`config.mk`:
```
export PLATFORM = ihp-sg13g2
export DESIGN_NAME = seq_detector
export DESIGN_NICKNAME = d
export VERILOG_FILES = /design/src/rtl/seq_det_pkg.sv /design/src/rtl/sat_counter.sv /design/src/rtl/seq_detector.sv
export SDC_FILE = /design/constraint.sdc
export NUM_CORES = 1
export LEC_CHECK = 0
export BUFFER_PORTS_ARGS = -buffer_cell sg13g2_buf_2
export CAP_MARGIN = 20
export CORE_ASPECT_RATIO = 2
export CORE_MARGIN = 22
export CORE_UTILIZATION = 30
export CTS_CLUSTER_DIAMETER = 50
export DETAILED_ROUTE_END_ITERATION = 7
export GPL_TIMING_DRIVEN = 0
export PLACE_DENSITY = 0.53
export SLEW_MARGIN = 20
export SYNTH_ARGS = -nofsm -noshare
export SYNTH_HDL_FRONTEND = slang
export SYNTH_SLANG_ARGS = --single-unit
```
`constraint.sdc`:
```
create_clock -name clk -period 2.88 [get_ports clk]
set_clock_uncertainty 0.1 [all_clocks]
set_input_delay 0.576 -clock clk [delete_from_list [all_inputs] [get_ports clk]]
set_output_delay 0.576 -clock clk [all_outputs]
set_load 0.05 [all_outputs]
```
`src/rtl/seq_det_pkg.sv`:
```
// Shared types and helpers for the serial pattern detector.
//   state_t : FSM state encoding (UNCFG/SEARCH/PAUSE; 2'd3 is illegal)
//   len_w   : width of a length field able to hold 0..max
package seq_det_pkg;

    typedef enum logic [1:0] {
        UNCFG  = 2'd0,
        SEARCH = 2'd1,
        PAUSE  = 2'd2
    } state_t;

    function automatic int unsigned len_w(input int unsigned max);
        return $unsigned($clog2(max + 1));
    endfunction

endpackage

```
`src/rtl/sat_counter.sv`:
```
// Saturating up-counter with synchronous clear.
//   clk, rst : clock, asynchronous active-high reset
//   inc      : count one event
//   clr      : clear; clr together with inc yields a count of one
//   cnt      : current count, holds at all ones
//   sat      : cnt is all ones
module sat_counter #(
    parameter int unsigned W = 8
) (
    input  logic         clk,
    input  logic         rst,
    input  logic         inc,
    input  logic         clr,
    output logic [W-1:0] cnt,
    output logic         sat
);

    logic [W-1:0] cnt_next;

    // Next count: a clear still records a simultaneous event.
    always_comb begin
        cnt_next = cnt;
        if (clr) begin
            cnt_next = inc ? W'(1) : '0;
        end else if (inc && (cnt != '1)) begin
            cnt_next = cnt + W'(1);
        end
    end

    always_ff @(posedge clk or posedge rst) begin
        if (rst) begin
            cnt <= '0;
            sat <= 1'b0;
        end else begin
            cnt <= cnt_next;
            sat <= (cnt_next == '1);
        end
    end

endmodule

```
`src/rtl/seq_detector.sv`:
```
// Run-time configurable serial pattern detector.
//   clk, rst           : clock, asynchronous active-high reset
//   cfg_load           : capture cfg_pattern/cfg_len (highest priority)
//   cfg_pattern        : pattern, bit[len-1] received first
//   cfg_len            : pattern length, legal range 1..MAX_LEN
//   overlap            : 1 = keep history after a match, 0 = restart
//   enable             : 0 = pause detection
//   in_valid, in_bit   : serial input, accepted when in_valid && in_ready
//   cnt_clr            : clear the match counter
//   in_ready           : detector is searching
//   match              : one pulse per detected pattern (Mealy or Moore)
//   match_cnt, cnt_sat : saturating match count and its saturation flag
//   cfg_err            : last load had an illegal length
//   state_o            : current state encoding
module seq_detector
    import seq_det_pkg::*;
#(
    parameter int unsigned MAX_LEN = 8,
    parameter int unsigned CNT_W   = 8,
    parameter int unsigned MEALY   = 0
) (
    input  logic                       clk,
    input  logic                       rst,
    input  logic                       cfg_load,
    input  logic [MAX_LEN-1:0]         cfg_pattern,
    input  logic [len_w(MAX_LEN)-1:0]  cfg_len,
    input  logic                       overlap,
    input  logic                       enable,
    input  logic                       in_valid,
    input  logic                       in_bit,
    input  logic                       cnt_clr,
    output logic                       in_ready,
    output logic                       match,
    output logic [CNT_W-1:0]           match_cnt,
    output logic                       cnt_sat,
    output logic                       cfg_err,
    output logic [1:0]                 state_o
);

    localparam int unsigned LEN_W = len_w(MAX_LEN);

    state_t             state;
    state_t             state_next;
    logic [MAX_LEN-1:0] pattern;
    logic [MAX_LEN-1:0] hist;
    logic [MAX_LEN-1:0] hist_next;
    logic [MAX_LEN-1:0] mask;
    logic [LEN_W-1:0]   len;
    logic [LEN_W-1:0]   fill;
    logic [LEN_W-1:0]   fill_next;
    logic               cfg_ok;
    logic               accept;
    logic               hit;
    logic               match_q;

    assign cfg_ok   = (cfg_len != '0) && (cfg_len <= LEN_W'(MAX_LEN));
    assign in_ready = (state == SEARCH);
    // A bit offered alongside a load is dropped.
    assign accept   = in_valid && in_ready && !cfg_load;
    assign state_o  = state;

    // Only the low len bits of history take part in the compare.
    always_comb begin
        mask = '0;
        for (int unsigned i = 0; i < MAX_LEN; i++) begin
            mask[i] = (LEN_W'(i) < len);
        end
    end

    // Shift-in, saturating fill and match decision for the offered bit.
    always_comb begin
        hist_next = {hist[MAX_LEN-2:0], in_bit};
        fill_next = (fill >= len) ? len : fill + LEN_W'(1);
        hit       = accept && (fill_next == len)
                    && (((hist_next ^ pattern) & mask) == '0);
    end

    // Next-state logic; configuration load overrides everything.
    always_comb begin
        state_next = state;
        if (cfg_load) begin
            if (!cfg_ok)     state_next = UNCFG;
            else if (enable) state_next = SEARCH;
            else             state_next = PAUSE;
        end else begin
            case (state)
                UNCFG:   state_next = UNCFG;
                SEARCH:  if (!enable) state_next = PAUSE;
                PAUSE:   if (enable)  state_next = SEARCH;
                default: state_next = UNCFG;
            endcase
        end
    end

    always_ff @(posedge clk or posedge rst) begin
        if (rst) state <= UNCFG;
        else     state <= state_next;
    end

    // Configuration, history and registered match.
    always_ff @(posedge clk or posedge rst) begin
        if (rst) begin
            pattern <= '0;
            len     <= '0;
            hist    <= '0;
            fill    <= '0;
            cfg_err <= 1'b0;
            match_q <= 1'b0;
        end else begin
            match_q <= hit;
            if (cfg_load) begin
                pattern <= cfg_pattern;
                len     <= cfg_len;
                hist    <= '0;
                fill    <= '0;
                cfg_err <= !cfg_ok;
            end else if (accept) begin
                hist <= hist_next;
                fill <= (hit && !overlap) ? '0 : fill_next;
            end
        end
    end

    assign match = (MEALY != 0) ? hit : match_q;

    sat_counter #(
        .W (CNT_W)
    ) u_cnt (
        .clk (clk),
        .rst (rst),
        .inc (hit),
        .clr (cnt_clr),
        .cnt (match_cnt),
        .sat (cnt_sat)
    );

endmodule

```
======== Yosys cells after proc, flatten, opt, wreduce, memory -nomap -nowiden ========
Index checks and enable logic that the tools add are counted.
cells by class
  $add $sub $neg .......................... 2
  order comparisons ....................... 10
  equality and inequality tests ........... 7
  mux-type cells .......................... 15
  bitwise operators ....................... 2
  reductions and logical operators ........ 14
operators by type and width
  kind                                                                 count
  3-bit by 4-bit < comparator with 1-bit output, first input constant  4
  4-bit 2-to-1 mux                                                     4
  8-bit 2-to-1 mux                                                     2
  7-bit 2-to-1 mux                                                     2
  2-bit 2-to-1 mux                                                     5
  8-bit by 1-bit adder with 8-bit output, second input constant        1
  8-bit bitwise AND                                                    1
  8-bit == test, second input constant                                 1
  8-bit logical NOT                                                    1
  1-bit by 4-bit < comparator with 1-bit output, first input constant  2
  2-bit by 4-bit < comparator with 1-bit output, first input constant  2
  8-bit != test, second input constant                                 1
  8-bit XOR                                                            1
  1-bit logical AND                                                    7
  3-bit != test, second input constant                                 2
  4-bit by 1-bit adder with 4-bit output, second input constant        1
  4-bit == test                                                        1
  4-bit greater-or-equal comparator                                    1
  4-bit <= comparator, second input constant                           1
  2-bit one-hot mux with 2 select lines                                1
  4-bit nonzero test                                                   1
  1-bit logical NOT                                                    3
  2-bit by 1-bit == test with 1-bit output, second input constant      1
  2-bit == test, second input constant                                 1
  3 further kinds                                                      3
word-level totals
  register bits ........................... 36
  input port bits ......................... 20
  output and inout bits ................... 14
  logic and storage cells ................. 59

======== Longest topological paths before layout ========
Gate-level depths: netlist of the first run.
  depth after elaboration ................. 9
  gate-level depth with buffers ........... 10
  gate-level depth less buffers ........... 8

======== Hierarchy ========
Synthesis of the first run repeated with hierarchy kept, for this count alone.
second synthesis, totals
  cells, all modules ...................... 236
  area total of the unflattened synthesis .. 3786.6 um^2
by module, submodules not included
  module        times used  cells an instance  area each (um^2)  sequential area each (um^2)
  seq_detector  1           181                2928.4            1322.7
  sat_counter   1           55                 858.2             440.9

======== Worst setup path before layout of the first run ========
OpenSTA, ideal clock, no wires.
  kind .................................... flip-flop to flip-flop
  from .................................... reg state[0], in the netlist state_o[0]
  to ...................................... reg u_cnt.cnt[2]
  setup time .............................. 122 ps
  data arrival time ....................... 1778 ps
  required time ........................... 2658 ps
  slack ................................... 880 ps
  stages on the path, launching flop included .. 10
  path buffers ............................ 2
  clock period less this slack ............ 2000 ps
  cell sequence ........................... dfrbpq_1 -> nor2b_1 -> nand3_1 -> buf_1 -> or4_1 -> or4_1 -> buf_4 -> inv_8 -> and2_1 -> mux2_1
between the ends
  word-level cells in the longest chain between the ends .. 8
RTL lines
  what                                      RTL line            text
  from (decl)                               seq_detector.sv:42  state_t state;
  from (signal assigned)                    seq_detector.sv:97  else state <= state_next;
  2-bit by 1-bit == test with 1-bit output  seq_detector.sv:57  assign in_ready = (state == SEARCH);
  net in_ready                              seq_detector.sv:32  output logic in_ready,
  1-bit logical AND (2 in a row)            seq_detector.sv:59  assign accept = in_valid && in_ready && !cfg_load;
  1-bit logical AND                         seq_detector.sv:74  hit = accept && (fill_next == len)
  1-bit logical AND                         seq_detector.sv:75  && (((hist_next ^ pattern) & mask) == '0);
  net hit                                   seq_detector.sv:53  logic hit;
  1-bit logical AND                         sat_counter.sv:25   end else if (inc && (cnt != '1)) begin
  8-bit 2-to-1 mux                          sat_counter.sv:25
  8-bit 2-to-1 mux                          sat_counter.sv:23   if (clr) begin
  net u_cnt.cnt_next[2]                     sat_counter.sv:18   logic [W-1:0] cnt_next;
  to (signal assigned)                      sat_counter.sv:35   cnt <= cnt_next;
  to (decl)                                 sat_counter.sv:14   output logic [W-1:0] cnt,
The timed path passes the listed nets, and every way through them passes these cells.
A chain may end at the register's enable or synchronous reset.

======== Worst setup path in the final report of the first run ========
  from .................................... in cfg_load
  to ...................................... reg u_cnt.cnt[2]
between the ends
  word-level cells in the longest chain between the ends .. 7
RTL lines
  what                   RTL line            text
  from (decl)            seq_detector.sv:24  input logic cfg_load,
  1-bit logical NOT      seq_detector.sv:59
  1-bit logical AND      seq_detector.sv:59
  1-bit logical AND      seq_detector.sv:74
  1-bit logical AND      seq_detector.sv:75
  net hit                seq_detector.sv:53
  1-bit logical AND      sat_counter.sv:25
  8-bit 2-to-1 mux       sat_counter.sv:25
  8-bit 2-to-1 mux       sat_counter.sv:23
  net u_cnt.cnt_next[2]  sat_counter.sv:18
The timed path passes the listed nets, and every way through them passes these cells.

==> summary.md, run 1 <==
| Metric | Value |
|---|---|
| Cell Chain, Critical Path | `buf_2, buf_1, inv_2, nand3_1, buf_1, or4_1, or4_1, buf_4, inv_8, buf_1, and2_1, mux2_1` |
| Most used cell, CP | `buf_1` |
| Via count | `about 1800` |
| Fill cells | `between 800 and 900` |
| Slew margin rel. | `0.884` |
| Status | `completed` |
| Placer Congestion | `0.493` |
| GRT Overall Usage | `0.0488` |
| Highest routed layer | `Metal4` |
| Cell count after synthesis | `221` |
| Longest Clk Path Bufs | `2` |
| Critical path buffers and inverters | `7` |
| Metal3 routed WL | `approximately 2600 um` |
| PwrDens | `roughly 280 nW/um^2` |
| Clock root buffer | `buf_8` |
| Lkg Pwr | `approximately 500 nW` |
| Antenna-violating nets left | `0` |
| DR WL/cell | `around 29 um` |
| Initial DRC Count | `130` |
| Post-Syn Area | `roughly 3700 sq um` |
| Synth unique cells | `32` |
| Post-DP HPWL | `between 6000 and 7000 um` |
| Hold crit path type | `flop to flop` |
| Via density | `6.24` |
| Setup Fix Bufs, Post-CTS | `0` |
| Pwr Total | `between 1 and 1.5 mW` |
| Max cap viols | `0` |
| Metal2 WL | `between 5000 and 6000 um` |
| Max-fanout violation count | `0` |
| Max Freq | `between 400 and 500 MHz` |
| CP required | `roughly 2.8 ns` |
| Clock sinks | `36` |
| Final hold violation count | `0` |
| Share of cells above drive strength 1 | `0.201` |
| PortBufs | `32` |
| Crit end category | `flop` |
| WS Path Type | `input port to flop` |
| Slowest cell delay on critical path | `0.24 ns` |
| Vias in the first global route | `between 1500 and 2000` |
| Max FO, Critical Path | `8` |
| RSZ-0062 raised after global routing | `false` |
| # diodes | `0` |
| Core Footprint | `12100 sq um` |
| Net Count, Synth | `between 200 and 250` |
| Initial antenna violation count | `0` |
| Num CTS Buffers | `9` |
| Skew-Pair Late Insertion Delay | `~0.17 ns` |
| Critical path startpoint category | `input port` |
| Synthesized flop and latch total | `36` |
| Vert. Die Dim | `about 200 um` |
| Area grow syn2layout | `17.7%` |
| Setup violators final | `0` |
| Largest net degree at the start of global routing | `9` |
| Clock slew at reported path FFs | `0.03 ns` |
| CP top delay family | `buffers and inverters` |
| Routed WL | `slightly above 8000 um` |
| Row count | `41` |
| Period minus WS final | `2.27 ns` |
| Width of the die | `123 um` |
| Ports | `34` |
| Starting Density | `0.306` |
| Hold slack | `around 0.19 ns` |
| Area after DPL | `roughly 4100 sq um` |
| Hold buffer count at CTS | `0` |
| Grt total ovfl | `0` |
| Setup TNS | `0 ns` |
| First-pass GRT wire length | `12600 um` |
| Pins over their slew limit | `0` |
| Arrival @ worst endpoint | `2.22 ns` |
| Finished Cell Area | `4360 sq um` |
| Worst-Margin Slew | `slightly below 0.3 ns` |
| Tap cells | `0` |
| Fin nets | `a little over 300` |
| Die area | `between 20000 and 25000 sq um` |
| YS warnings | `1` |
| Metal4 WL | `~230 um` |
| Register area share after synthesis | `0.476` |
| CTS tree | `built` |
| Critical path's slowest cell | `or4_1` |
| Mean Syn Cell Area | `about 17 sq um` |
| Max IR drop VDD | `about 1600 uV` |
| Router iterations before antenna repair | `4` |
| PostCTS Resize Cnt | `0` |
| Final period util | `0.787` |
| H-tree depth | `3` |
| DRC errors left | `0` |
## stage by stage
step / utilization / setup WS [ns] / std cells
2_1_floorplan: - / 0.880 / 221
5_1_grt: 0.360 / 0.539 / 284
6_report: 0.360 / 0.612 / 284
3_5_place_dp: 0.340 / 0.423 / 271
4_1_cts: 0.360 / 0.612 / 284
3_3_place_gp: 0.330 / 0.808 / 253
## layout by cell type, fill, tap and decap left out
cell      count
nand4_1       3
nor4_1        1
buf_2        36
inv_1        15
and4_1        2
inv_2         1
inv_8         1
buf_4         3
nand3_1       6
nand2b_2      1
dfrbpq_1     36
a22oi_1       5
mux2_2        3
mux2_1       18
or3_2         1
nor3_1       11
nor2b_1      16
a221oi_1      2
buf_8        10
xor2_1       10
and3_1        1
buf_1        24
a21oi_2       1
and2_1        7
nand2_1      12
nor2_1       16
xnor2_1       1
a21o_1        1
nand2b_1      4
o21ai_1      21
or4_1         2
a21oi_1      13
## registers in the layout (all words and copies together), names as in the netlist
signal and flops:
match 1, hist 7, u_cnt.cnt 8, u_cnt.sat 1, cfg_err 1, len 4
state_o 2, fill 4, pattern 8
## power by group
part	total (mW)	internal, mW	switching [mW]
Clock	0.372	0.233	0.138
Combinational	0.127	0.0541	0.0726
Sequential	0.709	0.699	0.00969
## synth_stat cells
library cell | number | share of area
nand2b_1 | 4 | 0.0098
nor2b_1 | 16 | 0.039
a21o_1 | 1 | 0.0034
xnor2_1 | 1 | 0.0039
mux2_2 | 3 | 0.016
mux2_1 | 18 | 0.088
xor2_1 | 10 | 0.039
nand2_1 | 12 | 0.023
and4_1 | 2 | 0.0078
buf_4 | 3 | 0.012
buf_8 | 1 | 0.0064
nor2_1 | 16 | 0.031
nor4_1 | 1 | 0.0029
a22oi_1 | 5 | 0.015
a21oi_2 | 1 | 0.0039
nor3_1 | 11 | 0.027
and3_1 | 1 | 0.0034
or3_2 | 1 | 0.0039
o21ai_1 | 21 | 0.051
a221oi_1 | 2 | 0.0078
nand4_1 | 3 | 0.0088
nand2b_2 | 1 | 0.0039
nand3_1 | 6 | 0.015
inv_8 | 1 | 0.0049
buf_2 | 4 | 0.0098
or4_1 | 2 | 0.0078
a21oi_1 | 13 | 0.032
inv_2 | 1 | 0.0020
buf_1 | 6 | 0.012
and2_1 | 7 | 0.017
inv_1 | 11 | 0.016
dfrbpq_1 | 36 | 0.48
## path summary, 6_finish.rpt
kind | startpoint | end | slack, ns | cells after the start
worst max-delay path | cfg_load | u_cnt.cnt[2]$_DFF_PP0_ | 0.61 | 12
worst min-delay path | cfg_err$_DFFE_PP0P_ | cfg_err$_DFFE_PP0P_ | 0.19 | 2
worst max register to register | len[0]$_DFFE_PP0P_ | u_cnt.cnt[2]$_DFF_PP0_ | 0.81 | 12
worst min register to register | cfg_err$_DFFE_PP0P_ | cfg_err$_DFFE_PP0P_ | 0.19 | 2
max in group asynchronous | rst | fill[1]$_DFFE_PP0P_ | 1.43 | 5
min in group asynchronous | rst | fill[3]$_DFFE_PP0P_ | 0.70 | 3
## layout make-up
type / count / area, sq um / share of cell area
Clock inverter: 4 / 21.8 / 0.00499
Buffer: 14 / 147 / 0.0337
Timing Repair Buffer: 50 / 421 / 0.0965
Multi-Input combinational cell: 158 / 1710 / 0.392
Inverter: 13 / 85.3 / 0.0196
Sequential cell: 36 / 1760 / 0.404
Clock buffer: 9 / 212 / 0.0487
## worst register-to-register path: stages, from the launching register on
cell,delay [ns]
dfrbpq_1,0.18
buf_8,0.08
buf_1,0.16
nand2b_2,0.10
a21oi_2,0.11
o21ai_1,0.28
nor3_1,0.10
or4_1,0.22
buf_4,0.11
inv_8,0.03
buf_1,0.17
and2_1,0.15
mux2_1,0.16
## layer usage
metal	vias up	track usage
Metal5	-	0
Metal4	0	0.000788
Metal3	44	0.0496
Metal2	804	0.162
Metal1	925	-
## cells by family (layout without fill, tap and decap cells)
kind of cell / Yosys count / in the layout / synth area share
XOR/XNOR: 11 / 11 / 0.0431
AND/OR/NAND/NOR: 83 / 83 / 0.201
buffers and inverters: 27 / 90 / 0.0627
AO/OA/AOI/OAI: 43 / 43 / 0.113
multiplexers: 21 / 21 / 0.104
flip-flops: 36 / 36 / 0.476
No activity file was read; power rests on OpenSTA's default activity.
==> run 2: changes to the inputs <==
--- a/config.mk
+++ b/config.mk
@@ -13,7 +13,7 @@
 export CTS_CLUSTER_DIAMETER = 50
 export DETAILED_ROUTE_END_ITERATION = 7
 export GPL_TIMING_DRIVEN = 0
-export PLACE_DENSITY = 0.53
+export PLACE_DENSITY = 0.54
 export SLEW_MARGIN = 20
 export SYNTH_ARGS = -nofsm -noshare
 export SYNTH_HDL_FRONTEND = slang
==> constraint.sdc (replaced) <==
create_clock -name clk -period 2.04 [get_ports clk]
set_clock_uncertainty 0.1 [all_clocks]
set_input_delay 0.408 -clock clk [delete_from_list [all_inputs] [get_ports clk]]
set_output_delay 0.408 -clock clk [all_outputs]
set_load 0.05 [all_outputs]
==> summary.md, run 2 (synthesized netlist as in run 1, its figures left out) <==
| Metric | Value |
|---|---|
| Largest registers | `pattern (8), u_cnt.cnt (8), hist (7)` |
| Hold Crit Start | `cfg_err$_DFFE_PP0P_` |
| CTS tree | `built` |
| Clock root buffer | `buf_8` |
| Clock slew at reported path FFs | `0.03 ns (about the same)` |
| Post-DP HPWL | `6580 um (-1.5%)` |
| GRT Overall Usage | `0.0489 (+0.0000828)` |
| WP depth | `12 (unchanged)` |
| Ports | `34 (unchanged)` |
| Share of cells above drive strength 1 | `0.214 (+0.0133)` |
| GR Layer Usage Metal4 | `0.00197 (+0.00118)` |
| Final worst slack | `0.108 ns (-0.504 ns)` |
| Worst Reg2Reg Path Length in Cells | `12 (unchanged)` |
| Largest net degree at the start of global routing | `9 (unchanged)` |
| Max Freq | `about 520 MHz` |
| Metal3 Use GR | `0.0563 (+0.00665)` |
| RSZ-0062 raised after global routing | `false` |
| Area grow syn2layout | `18.1%` |
| GRT busiest layer | `Metal2` |
| Status | `completed` |
| Clock sinks | `36 (unchanged)` |
| Fill cells | `801 (-3.1%)` |
| Max-fanout violation count | `0 (unchanged)` |
| Fin nets | `303 (+0.33%)` |
| Num CTS Buffers | `9 (unchanged)` |
| Finished Cell Area | `4380 sq um (+0.37%)` |
| Hold crit path type | `flop to flop` |
| Cell Chain, Critical Path | `buf_2, buf_2, inv_2, nand3_1, buf_1, or4_1, or4_1, buf_4, inv_8, buf_2, and2_1, mux2_1` |
| Placer Congestion | `0.495 (+0.34%)` |
| Antenna-violating nets left | `0 (unchanged)` |
| Skew-Pair Late Insertion Delay | `0.17 ns (about the same)` |
| Hold slack | `0.192 ns (-0.000230 ns)` |
| Setup violators final | `0 (unchanged)` |
| CP top delay family | `buffers and inverters` |
| Initial DRC Count | `81 (-38%)` |
| Commonest non-fill, non-tap cell in the layout | `buf_2` |
| Pins over their slew limit | `0 (unchanged)` |
| Final hold violation count | `0 (unchanged)` |
| Width of the die | `123 um (unchanged)` |
| Die area | `24700 sq um (unchanged)` |
| Area after DPL | `4130 sq um (unchanged)` |
| Critical Path End | `u_cnt.cnt[2]$_DFF_PP0_` |
| Via density | `6.13 (-1.8%)` |
| Arrival @ worst endpoint | `1.88 ns (-0.34 ns)` |
| Row count | `41 (unchanged)` |
| Pre-CTS setup slack | `-0.216 ns (-0.639 ns)` |
| DR WL/cell | `28.3 um (-3.4%)` |
| Via count | `1747 (-1.5%)` |
| Final core occ | `0.361 (+0.00135)` |
| DRC errors left | `0 (unchanged)` |
| Most used cell, CP | `buf_2` |
| WS Path Type | `input port to flop` |
| Core Footprint | `12100 sq um (unchanged)` |
| H-tree depth | `3 (unchanged)` |
| Initial antenna violation count | `0 (unchanged)` |
| Router iterations before antenna repair | `4 (unchanged)` |
| Period minus WS final | `1.93 ns` |
| PortBufs | `32 (unchanged)` |
| Final period util | `0.947` |
| Vias in the first global route | `1831 (+7.2%)` |
| Worst-Margin Slew | `0.238 ns (-0.0540 ns)` |
| Most frequent cells in the layout | `buf_2, dfrbpq_1, buf_1` |
| Pwr Total | `1.70 mW (+41%)` |
| Slowest cell delay on critical path | `0.24 ns (about the same)` |
| Slew margin rel. | `0.905 (+0.0215)` |
| Vert. Die Dim | `201 um (unchanged)` |
| Critical path's slowest cell | `or4_1` |
| Grt total ovfl | `0 (unchanged)` |
| # diodes | `0 (unchanged)` |
| Crit end category | `flop` |
| Lkg Pwr | `503 nW (+1.0%)` |
| Tap cells | `0 (unchanged)` |
| Starting Density | `0.306 (unchanged)` |
| Reg2reg start | `len[1]$_DFFE_PP0P_` |
| Critical path buffers and inverters | `7 (unchanged)` |
| CP required | `1.99 ns (-0.84 ns)` |
| Routed WL | `8050 um (-3.0%)` |
| Longest Clk Path Bufs | `2 (unchanged)` |
| Reg-to-reg endpoint | `u_cnt.cnt[2]$_DFF_PP0_` |
| PwrDens | `389 nW/um^2 (+41%)` |
| Reg-to-reg setup timing slack | `0.14 ns (-0.67 ns)` |
| Max IR drop VDD | `1800 uV (+13%)` |
| First-pass GRT wire length | `12700 um (+1.0%)` |
| Max FO, Critical Path | `8 (unchanged)` |
| Critical path startpoint category | `input port` |
| Critical Path Source | `cfg_load` |
| Max cap viols | `0 (unchanged)` |
| Metal2 global-route usage | `0.152 (-0.0100)` |
==> run 2: cell types whose count changed in the layout (fill, tap and decap cells not counted) <==
cell,change
buf_2,+3
nor2b_1,-1
nor2b_2,+1
buf_1,-2
==> run 2: worst min path at each step <==
| stage | cells past startpoint | to |
|---|---|---|
| global route | 2 | cfg_err$_DFFE_PP0P_ |
| finish | 2 | cfg_err$_DFFE_PP0P_ |
| detailed placement | 2 | cfg_err$_DFFE_PP0P_ |
| CTS | 2 | cfg_err$_DFFE_PP0P_ |
| global placement | 2 | cfg_err$_DFFE_PP0P_ |
| floorplan | 1 | pattern[0]$_DFFE_PP0P_ |
==> run 2: stage by stage <==
step                      TNS, ns  instances
after CTS                       0        285
after global routing            0        285
final                           0        285
after detailed placement    -1.09        271
after global placement          0        253
after floorplan                 0        221
==> run 2: routing by layer <==
layer | routed length (um) | share of wire | vias to the layer above
Metal1 | - | - | 917
Metal2 | 5100 | 0.63 | 780
Metal3 | 2590 | 0.32 | 50
Metal4 | 363 | 0.045 | 0
Metal5 | 0 | 0 | -
==> run 2: area by class of cell <==
type,instances,area (sq um),share of cell area
flip-flops and latches,36,1760,0.403
clock buffers,9,212,0.0485
inverters,13,85.3,0.0195
plain buffers,14,147,0.0336
clock inverters,4,21.8,0.00497
multi-input cells,158,1710,0.392
repair buffers,51,434,0.0990
==> run 2: tightest hold or removal path, stage by stage, from the launching register on <==
cell	delay, ns
dfrbpq_1	0.18
inv_1	0.03
o21ai_1	0.05
==> run 2: timing repair <==
| action | in CTS | in global routing |
|---|---|---|
| cloned | 0 | 0 |
| setup buffers | 1 | 0 |
| hold buffers | 0 | 0 |
| resized for setup | 1 | 3 |
| endpoints found under the setup margin | 1 | 8 |
| pin swaps | 1 | 0 |
==> run 2: where the power goes <==
group	switching [mW]	internal [mW]
Sequential	0.0141	0.987
Clock	0.194	0.329
Combinational	0.101	0.0783
